`config.mk`:
```
export PLATFORM = ihp-sg13g2
export DESIGN_NAME = matrix_outer_update_flat
export DESIGN_NICKNAME = d
export VERILOG_FILES = /design/src/rtl/matrix_outer_update_if.sv /design/src/rtl/matrix_outer_update.sv /design/src/flat_wrapper.sv
export SDC_FILE = /design/constraint.sdc
export NUM_CORES = 2
export LEC_CHECK = 0
export ABC_AREA = 1
export BUFFER_PORTS_ARGS = -buffer_cell sg13g2_buf_1
export CAP_MARGIN = 30
export CORE_ASPECT_RATIO = 1.75
export CORE_MARGIN = 20
export CORE_UTILIZATION = 45
export DETAILED_ROUTE_END_ITERATION = 12
export GPL_ROUTABILITY_DRIVEN = 0
export GPL_TIMING_DRIVEN = 0
export SETUP_SLACK_MARGIN = 0.02
export SLEW_MARGIN = 40
export SYNTH_ARGS = -nofsm -noshare
export SYNTH_HDL_FRONTEND = slang
export SYNTH_SLANG_ARGS = --single-unit
```
`constraint.sdc`:
```
create_clock -name clk -period 6 [get_ports clk]
set_input_delay 0.6 -clock clk [delete_from_list [all_inputs] [get_ports clk]]
set_output_delay 0.6 -clock clk [all_outputs]
set_load 0.005 [all_outputs]
```
`src/rtl/matrix_outer_update_if.sv`:
```
// Handshake and data bundle for the rank-1 matrix update block.
// The master side supplies operands and the start request; the slave side
// returns the registered result matrix and the one-cycle done pulse.
interface matrix_outer_update_if #(
    parameter int WIDTH = 16,
    parameter int nos   = 4
);
    logic             startMult;
    logic             subMode;
    logic [WIDTH-1:0] C   [0:nos-1][0:nos-1];
    logic [WIDTH-1:0] u   [0:nos-1];
    logic [WIDTH-1:0] v   [0:nos-1];
    logic [WIDTH-1:0] Res [0:nos-1][0:nos-1];
    logic             endMult;

    modport master (
        output startMult, subMode, C, u, v,
        input  Res, endMult
    );

    modport slave (
        input  startMult, subMode, C, u, v,
        output Res, endMult
    );
endinterface

```
`src/rtl/matrix_outer_update.sv`:
```
// Sequential rank-1 update Res = C +/- u*v^T, one result row per clock.
// Operands are captured on acceptance so the caller may change them while
// the rows are being produced; rows not yet written read as zero.
module matrix_outer_update #(
    parameter int WIDTH     = 16,
    parameter int nos       = 4,
    parameter int intDigits = 16
) (
    input  logic                  clk,
    input  logic                  rst_n,
    matrix_outer_update_if.slave  bus
);
    localparam int FRAC = WIDTH - intDigits;
    localparam int SW   = (nos > 1) ? $clog2(nos) : 1;
    localparam logic [SW-1:0] LAST = SW'(nos - 1);

    typedef enum logic [1:0] {
        IDLE,
        ONMULT,
        ENDMULT
    } state_t;

    state_t                  state;
    logic [SW-1:0]           subI;
    logic                    subr;
    logic [WIDTH-1:0]        Cr [0:nos-1][0:nos-1];
    logic [WIDTH-1:0]        ur [0:nos-1];
    logic [WIDTH-1:0]        vr [0:nos-1];

    logic signed [2*WIDTH-1:0] prod   [0:nos-1];
    logic        [WIDTH-1:0]   term   [0:nos-1];
    logic        [WIDTH-1:0]   rowVal [0:nos-1];

    // Current row: full-width signed product, arithmetic shift back to the
    // element's fixed-point scale, keep the low WIDTH bits, then wrap-add/sub.
    always_comb begin
        for (int j = 0; j < nos; j++) begin
            prod[j]   = '0;
            term[j]   = '0;
            rowVal[j] = '0;
            prod[j]   = $signed(ur[subI]) * $signed(vr[j]);
            term[j]   = WIDTH'(prod[j] >>> FRAC);
            rowVal[j] = subr ? (Cr[subI][j] - term[j]) : (Cr[subI][j] + term[j]);
        end
    end

    // Control FSM with operand capture, row write-back and registered done pulse.
    always_ff @(posedge clk) begin
        if (!rst_n) begin
            state       <= IDLE;
            subI        <= '0;
            subr        <= 1'b0;
            bus.endMult <= 1'b0;
            for (int i = 0; i < nos; i++) begin
                ur[i] <= '0;
                vr[i] <= '0;
                for (int j = 0; j < nos; j++) begin
                    Cr[i][j]      <= '0;
                    bus.Res[i][j] <= '0;
                end
            end
        end else begin
            case (state)
                IDLE: begin
                    bus.endMult <= 1'b0;
                    if (bus.startMult) begin
                        subr <= bus.subMode;
                        subI <= '0;
                        for (int i = 0; i < nos; i++) begin
                            ur[i] <= bus.u[i];
                            vr[i] <= bus.v[i];
                            for (int j = 0; j < nos; j++) begin
                                Cr[i][j]      <= bus.C[i][j];
                                bus.Res[i][j] <= '0;
                            end
                        end
                        state <= ONMULT;
                    end
                end
                ONMULT: begin
                    for (int j = 0; j < nos; j++) begin
                        bus.Res[subI][j] <= rowVal[j];
                    end
                    if (subI == LAST) begin
                        state       <= ENDMULT;
                        bus.endMult <= 1'b1;
                    end else begin
                        subI <= subI + SW'(1);
                    end
                end
                ENDMULT: begin
                    state       <= IDLE;
                    bus.endMult <= 1'b0;
                end
                default: begin
                    state       <= IDLE;
                    bus.endMult <= 1'b0;
                end
            endcase
        end
    end
endmodule

```
`src/flat_wrapper.sv`:
```
// flat-port wrapper written by rule: the top's interface ports become plain ports
module matrix_outer_update_flat 
#(
    parameter int WIDTH     = 16,
    parameter int nos       = 4,
    parameter int intDigits = 16
)
  (clk, rst_n, bus_startMult, bus_subMode, bus_C, bus_u, bus_v, bus_Res, bus_endMult);
  matrix_outer_update_if #(.WIDTH(WIDTH), .nos(nos)) bus_i ();
  input  logic clk;
  input  logic rst_n;
  input wire logic [$bits(bus_i.startMult)-1:0] bus_startMult;
  input wire logic [$bits(bus_i.subMode)-1:0] bus_subMode;
  input wire logic [$bits(bus_i.C)-1:0] bus_C;
  input wire logic [$bits(bus_i.u)-1:0] bus_u;
  input wire logic [$bits(bus_i.v)-1:0] bus_v;
  output wire logic [$bits(bus_i.Res)-1:0] bus_Res;
  output wire logic [$bits(bus_i.endMult)-1:0] bus_endMult;
  assign bus_i.startMult = bus_startMult;
  assign bus_i.subMode = bus_subMode;
  assign bus_i.C = {>>{bus_C}};
  assign bus_i.u = {>>{bus_u}};
  assign bus_i.v = {>>{bus_v}};
  assign bus_Res = {>>{bus_i.Res}};
  assign bus_endMult = bus_i.endMult;
  matrix_outer_update #(.WIDTH(WIDTH), .nos(nos), .intDigits(intDigits)) u_core (.clk(clk), .rst_n(rst_n), .bus(bus_i));
endmodule
```
==> impl_metrics.env <==
export IMPL_power_mw=14.3
export IMPL_core_mm2=0.205
export IMPL_hold_viol_final=0
export IMPL_synth_compound_area_share_pct=13.1
export IMPL_synth_xor_area_share_pct=12.2
export IMPL_min_path_cells=2
export IMPL_die_h_um=641
export IMPL_status="finished with violations"
export IMPL_skew_ns=0.0494
export IMPL_grt_pass1_vias=50945
export IMPL_cts_hold_buf=0
export IMPL_r2r_cells=44
export IMPL_grt_usage_pct=15.7
export IMPL_period_minus_slack_ns=5.67
export IMPL_clock_latency_ns=0.39
export IMPL_cap_violations=0
export IMPL_critPathMaxFanout=8
export IMPL_die_x_um=384
export IMPL_place_hpwl_um=265000
export IMPL_layout_drive_gt1_share_pct=6.93
export IMPL_worst_path_largest_cell_delay_ns=0.33
export IMPL_min_from="u_core.bus.endMult"
export IMPL_synth_comb_area_leader="simple AND/OR/NAND/NOR gates"
export IMPL_syn_area_per_cell_um2=12.3
export IMPL_p_per_area_mw_per_mm2=130
export IMPL_clock_fmax_ghz=0.176
export IMPL_numClockSinks=648
export IMPL_wl_metal2_um=153000
export IMPL_worstMarginPinSlew_ns=0.761
export IMPL_synth_cell_types=31
export IMPL_first_iter_violations=4748
export IMPL_dr_wl_metal3_um=118000
export IMPL_drc=0
export IMPL_cts_tree="done"
export IMPL_vias_per_cell=6.08
export IMPL_grt_setup_unrepaired="true"
export IMPL_route_metal4_wl_um=38500
export IMPL_synthesis_area_mm2=0.0930
export IMPL_syn_to_final_growth_pct=18.6
export IMPL_cts_root_buf="buf_16"
export IMPL_yosysTopAreaCellShare_pct=34.1
export IMPL_hold_path_class="reg2reg"
export IMPL_grt_pass1_wl_um=424000
export IMPL_violations="fanout limit"
export IMPL_grt_max_degree=17
export IMPL_antenna_cells=0
export IMPL_cp_start_kind="register"
export IMPL_yosysSeqAreaShare_pct=34.1
export IMPL_fin_cells=9276
export IMPL_row_count=158
export IMPL_cts_buffers=98
export IMPL_post_route_util_pct=53.8
export IMPL_cts_max_path_buffers=3
export IMPL_drt_pass1_iter_count=7
export IMPL_critPathCaptureType="register"
export IMPL_slowest_stage="nand3_1"
export IMPL_path_clk_slew_ns=0.03
export IMPL_overflow=0
export IMPL_power_leakage_nw=6350
export IMPL_slew_headroom_pct=69.7
export IMPL_dr_total_vias=56361
export IMPL_r2r_end="u_core.bus.Res[239]"
export IMPL_die_area_mm2=0.246
export IMPL_initial_utilization_pct=45.4
export IMPL_critical_path_class="reg2reg"
export IMPL_required_ns=6.22
export IMPL_synth_simple_area_share_pct=31.1
export IMPL_wl_per_cell_um=33.4
export IMPL_r2r_slack_ns=0.33
export IMPL_dp_cells=9144
export IMPL_yosys_warnings=1
export IMPL_io_pins=645
export IMPL_fin_crit_sh_pct=94.6
export IMPL_worst_ep_arrival_time_ns=5.90
export IMPL_drt_total_wl_um=310000
export IMPL_port_buffers=643
export IMPL_setup_viol=0
export IMPL_postSynthCellCount=7569
export IMPL_cp_common_cell="buf_4"
export IMPL_layout_commonest_cell="nand2_1"
export IMPL_drv_fanout=1
export IMPL_timing_hold_ws_ns=0.295
export IMPL_synth_mux_area_share_pct=0
export IMPL_yosys_register_bits=648
export IMPL_synth_area_leader_cell="dfrbpq_1"
export IMPL_finalMaxSlewViolations=0
export IMPL_final_cell_mix="nand2_1 (1,896), buf_1 (1,117), inv_1 (821), tiehi (648), dfrbpq_1 (647)"
export IMPL_h_tree_depth=4
export IMPL_nNetsFinal=9651
export IMPL_whs_endpoint="u_core.bus.endMult"
export IMPL_num_tap_cells=0
export IMPL_netlist_top_cells_area="dfrbpq_1 (34%), nand2_1 (15%), xnor2_1 (7.9%)"
export IMPL_vdd_drop_max_v=0.00732
export IMPL_grt_antenna_before_repair=3
export IMPL_antenna_left=0
==> power by group <==
group          switching [mW]  internal, mW
clock network            1.47          2.73
registers              0.0750          6.18
logic                    2.63          1.20
==> synthesized netlist by cell type, drive strengths merged <==
master	count
nand3b	35
and2	45
or2	9
a21o	46
nor2	573
a22oi	160
inv	852
a21oi	518
tiehi	1
nand2	2087
nor2b	124
nand4	10
nor3	5
dfrbpq	648
nand3	519
xnor2	504
o21ai	560
xor2	276
nand2b	201
buf	396
==> registers in the layout, indices dropped and copies added, names as in the netlist, named ones only <==
name / count
u_core.state: 2
u_core.subr: 1
u_core.bus.Res: 256
u_core.bus.endMult: 1
u_core.Cr: 256
u_core.vr: 64
u_core.ur: 64
u_core.subI: 2
==> metrics by stage <==
step           TNS, ns  instance area (µm²)  worst slack, ns
3_5_place_dp   -201.12               104000            -2.50
3_3_place_gp         0               102000            0.469
2_1_floorplan        0                97700             2.30
6_report             0               110000            0.326
5_1_grt              0               110000         0.000118
4_1_cts              0               110000           0.0386
==> layout make-up <==
type,count,area (µm²)
repair buffers,947,7370
clock buffers,113,5130
tie cells,648,4700
multi-input cells,5672,52500
fillers,12305,94700
inverters,852,4750
flip-flops and latches,648,31700
plain buffers,396,4060
==> logic make-up (layout without fill, tap and decap cells) <==
logic type / count (synthesis) / in the layout
xor gates and xnor gates: 780 / 780
other: 1 / 648
buffers and inverters: 1248 / 2308
DFF: 648 / 648
AOI/OAI and AO/OA: 1284 / 1284
and+or+nand+nor: 3608 / 3608
==> metal layers <==
layer   GRT usage, %  up-vias  share of wire, %
Metal1             -    27114                 -
Metal2          40.7    26216                49
Metal3          21.3     2966                38
Metal4          3.11       65                12
Metal5       0.00824        -              0.17
==> how the worst max path moves through the flow <==
stage	start	end	slack (ns)	cells after the start
finish	register	u_core.bus.Res[239]	0.33	44
global route	register	u_core.bus.Res[239]	0.0001	37
CTS	register	u_core.bus.Res[79]	0.04	35
detailed placement	register	u_core.bus.Res[79]	-2.50	44
global placement	register	u_core.bus.Res[143]	0.47	27
floorplan	register	u_core.bus.Res[222]	2.30	35
==> repair_timing <==
action | in CTS | in global routing
gates resized for setup | 76 | 46
endpoints found under the setup margin | 152 | 66
pin swaps | 16 | 21
setup buffers | 8 | 10
==> worst max-delay path, delay by kind of cell (launching register included) <==
| kind | cells | cell delay, ns |
|---|---|---|
| buffers and inverters | 34 | 3.59 |
| xor gates and xnor gates | 5 | 0.83 |
| AOI/OAI and AO/OA | 3 | 0.42 |
| and+or+nand+nor | 2 | 0.41 |
| DFF | 1 | 0.27 |
Power figures use the tool's default switching activity.
